## src/rtl/external_clk_pkg.sv

```systemverilog
// Shared phase-window constants and helpers for the external clock generator.
// Phase counter is 3 bits: one M-cycle is eight CLK periods.
package external_clk_pkg;

    localparam int PH_W              = 3;
    localparam int STABLE_CYCLES_DEF = 16;

    localparam logic [PH_W-1:0] MAIN_LO  = 3'd0;
    localparam logic [PH_W-1:0] MAIN_HI  = 3'd3;
    localparam logic [PH_W-1:0] ADR_LO   = 3'd2;
    localparam logic [PH_W-1:0] ADR_HI   = 3'd5;
    localparam logic [PH_W-1:0] DATA_LO  = 3'd4;
    localparam logic [PH_W-1:0] DATA_HI  = 3'd7;
    localparam logic [PH_W-1:0] INC_LO   = 3'd1;
    localparam logic [PH_W-1:0] INC_HI   = 3'd4;
    localparam logic [PH_W-1:0] LATCH_PH = 3'd6;
    localparam logic [PH_W-1:0] PH_LAST  = 3'd7;

    function automatic logic in_win(input logic [PH_W-1:0] ph,
                                    input logic [PH_W-1:0] lo,
                                    input logic [PH_W-1:0] hi);
        return (ph >= lo) && (ph <= hi);
    endfunction

endpackage

```

## src/rtl/external_clk.sv

```systemverilog
// Oscillator start-up sequencer and eight-phase clock generator.
// Every output is a flop loaded with the decode of the next internal state.
module external_clk
    import external_clk_pkg::*;
#(
    parameter int STABLE_CYCLES = STABLE_CYCLES_DEF
) (
    input  logic CLK,
    input  logic RESET,
    output logic MAIN_CLK_P,
    output logic MAIN_CLK_N,
    output logic ADR_CLK_P,
    output logic ADR_CLK_N,
    output logic DATA_CLK_P,
    output logic DATA_CLK_N,
    output logic INC_CLK_P,
    output logic INC_CLK_N,
    output logic LATCH_CLK,
    output logic OSC_ENA,
    output logic OSC_STABLE,
    output logic CLK_ENA,
    output logic ASYNC_RESET,
    output logic SYNC_RESET
);

    localparam int CW = $clog2(STABLE_CYCLES + 1);
    localparam logic [CW-1:0] STABLE_MAX = CW'(STABLE_CYCLES);

    logic [PH_W-1:0] ph, ph_n;
    logic [CW-1:0]   cnt, cnt_n;
    logic            osc_ena_n, osc_stable_n, clk_ena_n, async_n, sync_n;
    logic            main_n, adr_n, data_n, inc_n, latch_n;

    always_comb begin
        ph_n         = '0;
        cnt_n        = '0;
        osc_ena_n    = 1'b0;
        osc_stable_n = 1'b0;
        clk_ena_n    = 1'b0;
        async_n      = 1'b1;
        sync_n       = 1'b1;
        if (RESET) begin
            osc_ena_n    = 1'b1;
            async_n      = 1'b0;
            // counter saturates at STABLE_MAX so OSC_STABLE can never drop
            cnt_n        = (OSC_ENA && cnt != STABLE_MAX) ? cnt + 1'b1 : cnt;
            osc_stable_n = OSC_STABLE || (cnt_n == STABLE_MAX);
            clk_ena_n    = OSC_STABLE;
            ph_n         = CLK_ENA ? ph + 1'b1 : '0;
            sync_n       = SYNC_RESET && !(CLK_ENA && ph == PH_LAST);
        end
    end

    always_comb begin
        main_n  = clk_ena_n && in_win(ph_n, MAIN_LO, MAIN_HI);
        adr_n   = clk_ena_n && in_win(ph_n, ADR_LO, ADR_HI);
        data_n  = clk_ena_n && in_win(ph_n, DATA_LO, DATA_HI);
        inc_n   = clk_ena_n && in_win(ph_n, INC_LO, INC_HI);
        latch_n = clk_ena_n && (ph_n == LATCH_PH);
    end

    always_ff @(posedge CLK) begin
        ph          <= ph_n;
        cnt         <= cnt_n;
        OSC_ENA     <= osc_ena_n;
        OSC_STABLE  <= osc_stable_n;
        CLK_ENA     <= clk_ena_n;
        ASYNC_RESET <= async_n;
        SYNC_RESET  <= sync_n;
        MAIN_CLK_P  <= main_n;
        MAIN_CLK_N  <= !main_n;
        ADR_CLK_P   <= adr_n;
        ADR_CLK_N   <= !adr_n;
        DATA_CLK_P  <= data_n;
        DATA_CLK_N  <= !data_n;
        INC_CLK_P   <= inc_n;
        INC_CLK_N   <= !inc_n;
        LATCH_CLK   <= latch_n;
    end

endmodule

```

## config.mk

```make
export PLATFORM = ihp-sg13g2
export DESIGN_NAME = external_clk
export DESIGN_NICKNAME = d
export VERILOG_FILES = /design/src/rtl/external_clk_pkg.sv /design/src/rtl/external_clk.sv
export SDC_FILE = /design/constraint.sdc
export NUM_CORES = 1
export LEC_CHECK = 0
export BUFFER_PORTS_ARGS = -buffer_cell sg13g2_buf_2
export CELL_PAD_IN_SITES_DETAIL_PLACEMENT = 0
export CELL_PAD_IN_SITES_GLOBAL_PLACEMENT = 2
export CORE_ASPECT_RATIO = 0.75
export CORE_UTILIZATION = 25
export CTS_CLUSTER_SIZE = 8
export DETAILED_ROUTE_END_ITERATION = 10
export HOLD_SLACK_MARGIN = 0.08
export PLACE_DENSITY = 0.68
export SLEW_MARGIN = 20
export SYNTH_ARGS = -nofsm -noshare
export SYNTH_HDL_FRONTEND = slang
export SYNTH_SLANG_ARGS = --single-unit
```

## constraint.sdc

```tcl
create_clock -name CLK -period 0.95 [get_ports CLK]
set_clock_uncertainty 0.15 [all_clocks]
set_input_delay 0.095 -clock CLK [delete_from_list [all_inputs] [get_ports CLK]]
set_output_delay 0.095 -clock CLK [all_outputs]
set_load 0.03 [all_outputs]
```

Yosys cells after proc, flatten, opt, wreduce, memory -nomap -nowiden
Cells that the tools add are included.
{ "op_classes": {"n_eq_ne": 4, "n_addsub": 2, "n_reduce_logical": 16, "n_lt_le_gt_ge": 6, "mux": 6} }
{ "op_table": {"columns": ["op", "count"], "rows": [
  ["logical AND 1 bit", 10],
  ["equality test 3 bit, second input constant", 2],
  ["<= comparator 3 bit, second input constant", 2],
  ["two-way mux 3 bit", 2],
  ["adder 5 x 1 -> 5 bit, second input constant", 1],
  ["equality test 5 bit, second input constant", 1],
  ["zero test 1 bit", 5],
  ["two-way mux 5 bit", 1],
  ["!= test 5 bit, second input constant", 1],
  ["adder 3 x 1 -> 3 bit, second input constant", 1],
  [">= comparator 3 x 1 -> 1 bit, second input constant", 1],
  [">= comparator 3 x 2 -> 1 bit, second input constant", 1],
  [">= comparator 3 bit, second input constant", 1],
  ["<= comparator 3 x 2 -> 1 bit, second input constant", 1],
  ["two-way mux 1 bit", 3],
  ["logical OR 1 bit", 1]
]} }
{ "totals": {"regBits": 22, "wordCells": 50} }

Depth between registers and ports, before layout
Gate-level depths: netlist (run 1).
{ "depth": {"ltp_word": 7, "depth_mapped": 3, "ltp_nobuf": 3} }

Worst setup path before layout (run 1)
No wires, ideal clock.
{ "synth_timing": {"kind": "reg-to-reg", "start": "register OSC_ENA", "end": "register cnt[4]", "path_buffers": 0, "setup_time_ns": 0.127, "stages_incl_launch_ff": 4, "t_arrival_ns": 0.720, "synth_period_minus_slack_ns": 0.997, "setup_slack_ns": -0.047, "cell_sequence": "dfrbpq_1 > nand4_1 > or4_1 > o21ai_1"} }
{ "synth_between": {"elab_chain_len": 2} }
{ "synth_rtl": {"columns": ["element", "line_no", "rtl"], "rows": [
  ["from (decl)", "external_clk.sv:19", "output logic OSC_ENA,"],
  ["from (signal assigned)", "external_clk.sv:65", "OSC_ENA <= osc_ena_n;"],
  ["logical AND 1 bit", "external_clk.sv:46", "cnt_n = (OSC_ENA && cnt != STABLE_MAX) ? cnt + 1'b1 : cnt;"],
  ["two-way mux 5 bit", "external_clk.sv:46", null],
  ["to (signal assigned)", "external_clk.sv:64", "cnt <= cnt_n;"],
  ["to (decl)", "external_clk.sv:30", "logic [CW-1:0] cnt, cnt_n;"]
]} }
No other way between the ends.
A chain may end at the register's enable or synchronous reset.

Worst setup path after layout (run 1)
{ "layout_timing": {"start": "register cnt[2]", "end": "register cnt[4]"} }
{ "layout_between": {"elab_chain_len": 3} }
{ "layout_rtl": {"columns": ["element", "line_no"], "rows": [
  ["parallel branches: the longest is 2 deep, another holds adder 5 x 1 -> 5 bit", null],
  ["two-way mux 5 bit *", "external_clk.sv:46"]
]} }
Every way passes the cells marked *.

==> results by group, run 1 <==
STA
  • Fin. Hold Viols: 2
  • Least-Margin Pin Slew: 0.1553 ns
  • Final Max Slew Viols: 0
  • Min Hold Slack: -0.1241 ns
  • Setup violations, final: 0
  • Minimum clock period: 0.9227 ns
  • RSZ-0062 raised after global routing: yes
  • F_max: 1084 MHz
  • Max-slew headroom: 0.9381
  • Max-fanout violation count: 0
  • Final worst-path cycle share: 0.9712

Route
  • Vias per cell: 4.780
  • DRC: 0
  • Post-route ant nets: 0
  • Metal4 WL post-DR: 1 um
  • Initial drt markers: 12
  • Metal3 wire length: 1070 um
  • Final wirelength: about 2200 um
  • Metal2 wire length: 1173 um
  • TritonRoute pass-1 iters: 4
  • Vias: 607
  • WL/cell: roughly 18 um

Worst setup path
  • WP data required: 0.86 ns
  • Cell Chain, Critical Path: nand4_1 -> or4_1 -> o21ai_1
  • CP startpoint kind: flip-flop
  • Critical Path End: cnt[4]$_SDFF_PN0_
  • Critical path depth in cells: 3
  • CP delay by family, top: simple AND/OR/NAND/NOR gates
  • WP buf/inv: 0
  • Worst setup path start: cnt[2]$_SDFF_PN0_
  • Slowest cell delay on critical path: 0.25 ns
  • Critical path type: reg2reg
  • Critical Path Fanout Max: 3
  • Critical-path top delay cell: or4_1
  • Worst r2r src: cnt[2]$_SDFF_PN0_
  • WP data arrival: 0.83 ns
  • Kind of end point of the critical path: flip-flop
  • R2r setup slk: approximately 0.027 ns
  • FF-to-FF End: cnt[4]$_SDFF_PN0_
  • Reg2reg path depth: 3

Power and ir drop
  • Max IR drop VDD: 0.002571 V
  • Leak: 241.8 nW
  • Total chip power: 1.677 mW
  • Power density cells: 821.7 nW/um^2

Synthesis
  • Area of the mapped netlist: 1566 sq um
  • Cells after Synth: 75
  • Mux contribution to synthesized area: 0
  • Synth warn: 1
  • Register area share after synthesis: 0.6883
  • Yosys cell types: 20
  • Complex-gate fraction of the synthesized area: 0.04519
  • Post-synthesis register bit count: 22
  • Post-synthesis simple-gate area fraction: 0.1866
  • XOR/XNOR share of the synthesized area: 0.05562
  • Largest family of logic cells by synthesized area: simple AND/OR/NAND/NOR gates
  • Synth Area per Inst: 20.88 sq um

Finish
  • Layout area overhead: 30.36%
  • Final Util: 0.3501
  • Most common cell after layout, fill and taps aside: tiehi
  • Finished Layout Cells: 127
  • Share of cells above drive strength 1: 0.2205
  • Most frequent cells in the layout: tiehi (22), dfrbpq_1 (19), buf_2 (16)
  • Number of antenna diodes: 0
  • Post-layout net count: between 100 and 150

Clocking
  • Root Buffer: buf_4
  • Clock buffer depth: 2
  • Clk sinks: 22
  • Hold_buf cts: 2
  • CTS clk-pin slew, worst paths: 0.04 ns
  • Worst-Skew Late Latency: between 0.15 and 0.2 ns
  • Num CTS Buffers: 5
  • CTS tree: built
  • H-tree depth: 2

Job
  • Max-cap violations: 0

Die
  • Ports: 16
  • Die Height: about 100 um
  • N_taps: 0
  • Core Area: 5830 sq um
  • Die Span X: 126.4 um
  • Initial core utilization: 0.2686
  • Row cnt: 17
  • Die ar.: between 10,000 and 15,000 sq um

Global routing
  • Largest net degree at the start of global routing: 8
  • First-pass GRT wire length: 3650 um
  • Initial antenna violation count: 0
  • Tot GR Track Use: 0.02729
  • Vias in the first global route: 647
  • Grt ovf: 0

Placed design
  • RePlAce Congestion: 0.4480
  • Post-DP HPWL: 1709 um
  • # placed instances: 115
  • IO Port Bufs: 15

Outcome
  • Outcome: complete, but fails checks
  • Failing checks: negative hold slack

Min path
  • Startpoint of the worst hold path: RESET
  • Hold crit path type: in2reg
synthesized netlist by cell type:
library cell | n | share of area
dfrbpq_1 | 22 | 0.69
nor2_1 | 9 | 0.042
nand2_1 | 8 | 0.037
inv_1 | 4 | 0.014
nand2b_1 | 4 | 0.023
a21oi_1 | 3 | 0.017
nand3_1 | 3 | 0.017
nand4_1 | 3 | 0.021
xnor2_1 | 3 | 0.028
xor2_1 | 3 | 0.028
a21o_1 | 2 | 0.016
nor2b_1 | 2 | 0.012
o21ai_1 | 2 | 0.012
and2_1 | 1 | 0.0058
and3_1 | 1 | 0.0081
buf_2 | 1 | 0.0058
nor3_1 | 1 | 0.0058
or2_1 | 1 | 0.0058
or4_1 | 1 | 0.0093
tiehi | 1 | 0.0046
timing repair:
item                       in CTS  in global routing
setup buffers                   0                  3
hold endpoints to repair        8                  4
pin swaps                       1                  3
setup endpoints to repair       1                 10
gates resized for setup         0                  8
worst register-to-register path, stage by stage, from the launching register on:
cell	delay [ns]
dfrbpq_2	0.19
nand4_1	0.16
or4_1	0.25
o21ai_1	0.04
sequential cells by signal, indices dropped and copies added, names as in the netlist:
register / count
DATA_CLK_P: 1
DATA_CLK_N: 1
cnt: 5
OSC_STABLE: 1
CLK_ENA: 1
MAIN_CLK_P: 1
ADR_CLK_N: 1
ASYNC_RESET: 1
INC_CLK_P: 1
LATCH_CLK: 1
ADR_CLK_P: 1
SYNC_RESET: 1
OSC_ENA: 1
ph: 3
INC_CLK_N: 1
MAIN_CLK_N: 1
metal layers:
| layer | global-route usage | share of wire | vias to the layer above |
|---|---|---|---|
| Metal1 | - | - | 345 |
| Metal2 | 0.06587 | 0.52 | 260 |
| Metal3 | 0.04558 | 0.48 | 2 |
| Metal4 | 0 | 0.00045 | 0 |
| Metal5 | 0 | 0 | - |
logic make-up (layout without fill, tap and decap cells):
family	after synthesis	count (layout)
buffers and inverters	5	36
AO/OA/AOI/OAI	7	7
AND/OR/NAND/NOR	34	34
other	1	22
XOR/XNOR	6	6
flip-flops	22	22
worst min-delay path by stage:
stage                      end  slack, ns  cells after the start
6_report       OSC_ENA$_DFF_P_      -0.12                      1
5_1_grt        OSC_ENA$_DFF_P_      -0.15                      1
4_1_cts        OSC_ENA$_DFF_P_      -0.13                      1
3_5_place_dp   OSC_ENA$_DFF_P_       0.07                      1
3_3_place_gp   OSC_ENA$_DFF_P_       0.07                      1
2_1_floorplan  OSC_ENA$_DFF_P_      -0.02                      0
through the flow:
| stage | setup WS (ns) | hold slack [ns] | TNS (ns) | instance area (sq um) |
|---|---|---|---|---|
| global route | -0.01814 | -0.1456 | -0.01814 | 2041 |
| global placement | 0.05012 | 0.06717 | 0 | 1883 |
| detailed placement | 0.02015 | 0.06699 | 0 | 1883 |
| finish | 0.02734 | -0.1241 | 0 | 2041 |
| CTS | 0.01672 | -0.1338 | 0 | 1999 |
| floorplan | 0.04361 | -0.02287 | 0 | 1720 |
cell type report:
type                            count  area (sq um)
Timing Repair Buffer               25         226.8
Clock buffer                        5         72.58
Inverter                            4         21.77
Fill cell                         387          3788
Clock inverter                      2         10.89
Multi-Input combinational cell     47         466.3
Sequential cell                    22          1083
Tie cell                           22         159.7
power by group:
group / switching, mW / internal, mW
registers: 0.00285 / 1.23
logic: 0.0314 / 0.0183
clock network: 0.194 / 0.200
total: 0.229 / 1.45
Note: power is estimated with default switching activity, not from simulation.
==> run 2: changes to the inputs <==
--- a/config.mk
+++ b/config.mk
@@ -14,6 +14,7 @@
 export DETAILED_ROUTE_END_ITERATION = 10
 export HOLD_SLACK_MARGIN = 0.08
 export PLACE_DENSITY = 0.68
+export RECOVER_POWER = 25
 export SLEW_MARGIN = 20
 export SYNTH_ARGS = -nofsm -noshare
 export SYNTH_HDL_FRONTEND = slang
==> run 2 against run 1 <==
The run still ends with negative hold slack unresolved. Critical path depth did not move. Via count is the same. Non-clock buffer count is the same. Sequential power hardly changed. Highest routed layer unchanged.
==> results by group, run 2 (same netlist as run 1, synthesis figures left out) <==
Outcome
  • Outcome: complete, but fails checks
  • Failing checks: negative hold slack

Placed design
  • IO Port Bufs: 15
  • # placed instances: approximately 120
  • Post-DP HPWL: 1709 um
  • Place WS: between 0.02 and 0.025 ns
  • RePlAce Congestion: approximately 0.45
  • DP Area: 1883 sq um

Worst setup path
  • Reg2reg path depth: 3
  • CP startpoint kind: flip-flop
  • WP data required: about 0.86 ns
  • WP data arrival: slightly above 0.8 ns
  • Critical Path Fanout Max: 3
  • Kind of end point of the critical path: flip-flop
  • Critical path type: reg2reg

Finish
  • Final instance area: 2030 sq um
  • Area of the multi-input gates: 466.3 sq um
  • Share of cells above drive strength 1: 0.1732
  • FILL cells: just under 400
  • Regs by FF count: cnt (5), ph (3)
  • Layout area overhead: 29.66%
  • Number of antenna diodes: 0
  • Most common cell after layout, fill and taps aside: tiehi
  • Max reg flops: 5
  • Reg area: 1083 sq um
  • Final Util: 0.3483
  • Largest Register: cnt
  • Most frequent cells in the layout: tiehi (22), dfrbpq_1 (19), buf_1 (13)
  • Finished Layout Cells: 127
  • Post-layout net count: 129

Route
  • Initial drt markers: 12
  • Vias: 607
  • Final wirelength: 2235 um
  • DRC: 0
  • Post-route ant nets: 0
  • Vias per cell: 4.780
  • TritonRoute pass-1 iters: 4
  • WL/cell: 17.60 um

Global routing
  • Initial antenna violation count: 0
  • Tot GR Track Use: 0.02729
  • Grt Metal2 use: 0.06587
  • GRT busiest layer: Metal2
  • Vias in the first global route: 647
  • First-pass GRT wire length: 3650 um
  • Metal4 Usage GRT: 0
  • Grt ovf: 0
  • Grt Metal3 use: 0.04558
  • Largest net degree at the start of global routing: 8

Clocking
  • Num CTS Buffers: 5
  • H-tree depth: 2
  • Root Buffer: buf_4
  • Clk sinks: 22
  • Clock buffer depth: 2
  • Worst-Skew Late Latency: 0.19 ns
  • Hold_buf cts: 2
  • CTS clk-pin slew, worst paths: 0.04 ns
  • CTS tree: built

Die
  • N_taps: 0
  • Die ar.: 13,090 sq um
  • Die Height: 103.5 um
  • Die Span X: 126.4 um
  • Initial core utilization: 0.2686
  • Core Area: between 5000 and 6000 sq um
  • Ports: 16
  • Row cnt: 17

STA
  • Minimum clock period: 0.9227 ns
  • Max-fanout violation count: 0
  • Final Max Slew Viols: 0
  • Setup TNS: 0 ns
  • Setup violations, final: 0
  • Fin. Hold Viols: 2
  • Max-slew headroom: 0.9381
  • RSZ-0062 raised after global routing: yes
  • F_max: 1084 MHz
  • Least-Margin Pin Slew: 0.1553 ns
  • Min Hold Slack: -0.1241 ns
  • Setup WS post-layout: 0.02734 ns
  • Final worst-path cycle share: 0.9712

Min path
  • Hold Crit Depth: 1
  • Hold crit path type: in2reg

Power and ir drop
  • Max IR drop VDD: 0.002502 V
  • Power density cells: 826.1 nW/um^2
  • Total chip power: ~1.7 mW
  • Leak: 242.2 nW

Job
  • Max-cap violations: 0
run 2: cell types whose count changed in the layout (fill, tap and decap cells not counted):
cell   change
buf_1      +6
buf_2      -6
run 2: cell type report:
| type | instances | area share |
|---|---|---|
| Tie cell | 22 | 0.07864 |
| Multi-Input combinational cell | 47 | 0.2297 |
| Clock inverter | 2 | 0.005362 |
| Inverter | 4 | 0.01072 |
| Clock buffer | 5 | 0.03575 |
| Timing Repair Buffer | 25 | 0.1063 |
| Sequential cell | 22 | 0.5335 |
run 2: final timing paths:
| check | startpoint | endpoint | slack [ns] |
|---|---|---|---|
| setup / recovery | cnt[2]$_SDFF_PN0_ | cnt[4]$_SDFF_PN0_ | 0.03 |
| hold / removal | RESET | OSC_ENA$_DFF_P_ | -0.12 |
| setup reg to reg | cnt[2]$_SDFF_PN0_ | cnt[4]$_SDFF_PN0_ | 0.03 |
| hold reg to reg | ph[0]$_DFF_P_ | ph[0]$_DFF_P_ | 0.15 |
run 2: what timing repair did:
action,in CTS,in global routing
setup endpoints to repair,1,10
hold endpoints to repair,8,4
gates resized for setup,0,8
pin swaps,1,3
setup buffers,0,3
run 2: routing by layer:
layer	vias up	routed length, um
Metal1	345	-
Metal2	260	1170
Metal3	2	1063
Metal5	-	0
Metal4	0	1
run 2: power breakdown:
part / switching [mW] / internal (mW)
logic: 0.0314 / 0.0183
registers: 0.00285 / 1.23
clock network: 0.194 / 0.200
run 2: critical path, cell delays in order, from the launching register on:
cell      delay (ns)
dfrbpq_2        0.19
nand4_1         0.16
or4_1           0.25
o21ai_1         0.04
==> run 3: changes to the inputs <==
==> constraint.sdc (replaced) <==
create_clock -name CLK -period 0.95 [get_ports CLK]
set_clock_uncertainty 0.15 [all_clocks]
set_input_delay 0.2375 -clock CLK [delete_from_list [all_inputs] [get_ports CLK]]
set_output_delay 0.2375 -clock CLK [all_outputs]
set_load 0.03 [all_outputs]
==> run 3 against run 2 <==
The run now ends clean. Critical path depth down 2. Hold slack gained 0.26 ns. Largest cell class unchanged. Global-route usage decreased by 0.11 points. Die area stayed put. Core utilization rose by 0.19 points. Largest power group unchanged. Worst setup slack better by 0.015 ns. Flip-flop and latch count stayed put. Clock power is essentially flat. Sequential share of layout area is 0.20 points lower. Critical endpoint is now OSC_STABLE. Power is essentially flat. Via count increased by 0.66%.
==> results by group, run 3 (same netlist as run 1, synthesis figures left out) <==
Power and ir drop
  • Internal: roughly 1.4 mW
  • Clk pwr share: 0.236
  • Switch share: 0.1360
  • Max IR drop VDD: about 0.003 V
  • Leak: 242.3 nW
  • Flop pwr share: 0.736
  • P_sw: roughly 0.23 mW
  • Power density cells: approximately 820 nW/um^2
  • Combinational cell fraction of total power: 0.028

Clocking
  • Setup bufs post-CTS: 0
  • Worst-Skew Late Latency: 0.19 ns
  • CTS tree: built
  • Root Buffer: buf_4
  • Clock buffer depth: 2
  • CTS clk-pin slew, worst paths: 0.04 ns
  • H-tree depth: 2
  • Clk sinks: 22
  • Num CTS Buffers: 5

Min path
  • Hold crit path type: reg2reg

STA
  • Max-slew headroom: 0.9464
  • RSZ-0062 raised after global routing: no
  • Fin. Hold Viols: 0
  • Max-fanout violation count: 0
  • Minimum clock period: slightly above 0.9 ns
  • Min Hold Slack: 0.1389 ns
  • Setup TNS: 0 ns
  • Setup violations, final: 0
  • Least-Margin Pin Slew: 0.1345 ns
  • Setup WS post-layout: 0.04267 ns
  • Final Max Slew Viols: 0
  • F_max: 1102 MHz
  • Final worst-path cycle share: 0.9551

Finish
  • Most frequent cells in the layout: tiehi (22), dfrbpq_1 (18), buf_2 (11)
  • Share of cells above drive strength 1: 0.1811
  • Layout area overhead: 30.36%
  • Reg area: 1085 sq um
  • Regs by FF count: cnt (5), ph (3)
  • Number of antenna diodes: 0
  • Area of the multi-input gates: 450.0 sq um
  • Largest Register: cnt
  • Max reg flops: 5
  • Final Util: 0.3501
  • Post-layout net count: 129
  • Final instance area: 2041 sq um
  • FILL cells: 387
  • Most common cell after layout, fill and taps aside: tiehi

Die
  • Die Span X: 126.4 um
  • N_taps: 0
  • Die ar.: 13,090 sq um
  • Row cnt: 17
  • Initial core utilization: 0.2686
  • Core Area: approximately 5800 sq um
  • Ports: 16
  • Die Height: 103.5 um

Global routing
  • Tot GR Track Use: 0.02619
  • Largest net degree at the start of global routing: 8
  • Initial antenna violation count: 0
  • First-pass GRT wire length: between 3000 and 4000 um
  • Grt ovf: 0
  • Vias in the first global route: 644

Route
  • Vias: 611
  • Metal4 WL post-DR: 53 um
  • WL/cell: 17.47 um
  • Post-route ant nets: 0
  • TritonRoute pass-1 iters: 4
  • Initial drt markers: 17
  • Final wirelength: between 2000 and 2500 um
  • Metal3 wire length: 1110 um
  • DRC: 0
  • Metal2 wire length: 1054 um
  • Vias per cell: 4.811

Placed design
  • IO Port Bufs: 15
  • DP Area: 1921 sq um
  • Place WS: 0.01736 ns
  • Post-DP HPWL: 1756 um
  • RePlAce Congestion: 0.4489

Worst setup path
  • Critical path type: reg2out
  • CP startpoint kind: flip-flop
  • WP data arrival: approximately 0.52 ns
  • WP buf/inv: 1
  • Critical Path Fanout Max: 5
  • Kind of end point of the critical path: output port
  • Slowest cell delay on critical path: about 0.22 ns
  • R2r setup slk: 0.07 ns
  • Critical-path top delay cell: dfrbpq_2
  • WP data required: 0.56 ns
  • CP delay by family, top: flip-flops
  • Cell Chain, Critical Path: buf_4

Outcome
  • Outcome: complete, no violations

Job
  • Max-cap violations: 0
run 3: repair_timing:
item | in CTS | in global routing
resized for setup | 6 | 1
pin swaps | 0 | 1
endpoints found under the hold margin | 1 | 0
hold buffers | 1 | 0
setup endpoints to repair | 3 | 1
run 3: area by class of cell:
type	count	share of cell area
clock buffer	5	0.03556
clock inverter	2	0.005333
inverter	4	0.01067
multi-input combinational	47	0.2204
sequential	22	0.5316
tie	22	0.07822
timing repair buffer	25	0.1182
run 3: per-layer routing:
layer,track usage,share of wire
Metal2,0.06080,0.47
Metal3,0.04558,0.50
Metal4,0,0.024
Metal5,0,0
run 3: power groups by stage:
stage	Sequential [mW]	Clock, mW	Combinational (mW)
detailed placement	1.25	0	0.0435
floorplan	1.25	0	0.0202
CTS	1.23	0.412	0.0467
global route	1.23	0.451	0.0531
global placement	1.25	0	0.0437
finish	1.23	0.395	0.0464
run 3: stage by stage:
step                power [mW]  instances
floorplan                1.274         96
global placement         1.291        120
detailed placement       1.291        120
CTS                      1.692        127
global route             1.737        127
finish                   1.676        127
run 3: worst register-to-register path, stage by stage (launching register included):
cell and delay (ns):
dfrbpq_2 0.22, nand4_1 0.13, buf_1 0.11, nand2b_1 0.08
a21oi_1 0.07
run 3: path summary, 6_finish.rpt:
kind,start,endpoint,cells past startpoint
hold reg to reg,ph[1]$_DFF_P_,LATCH_CLK$_DFF_P_,1
hold / removal,ph[1]$_DFF_P_,LATCH_CLK$_DFF_P_,1
setup / recovery,OSC_STABLE$_SDFF_PN0_,OSC_STABLE,1
setup reg to reg,OSC_ENA$_DFF_P_,cnt[3]$_SDFF_PN0_,4
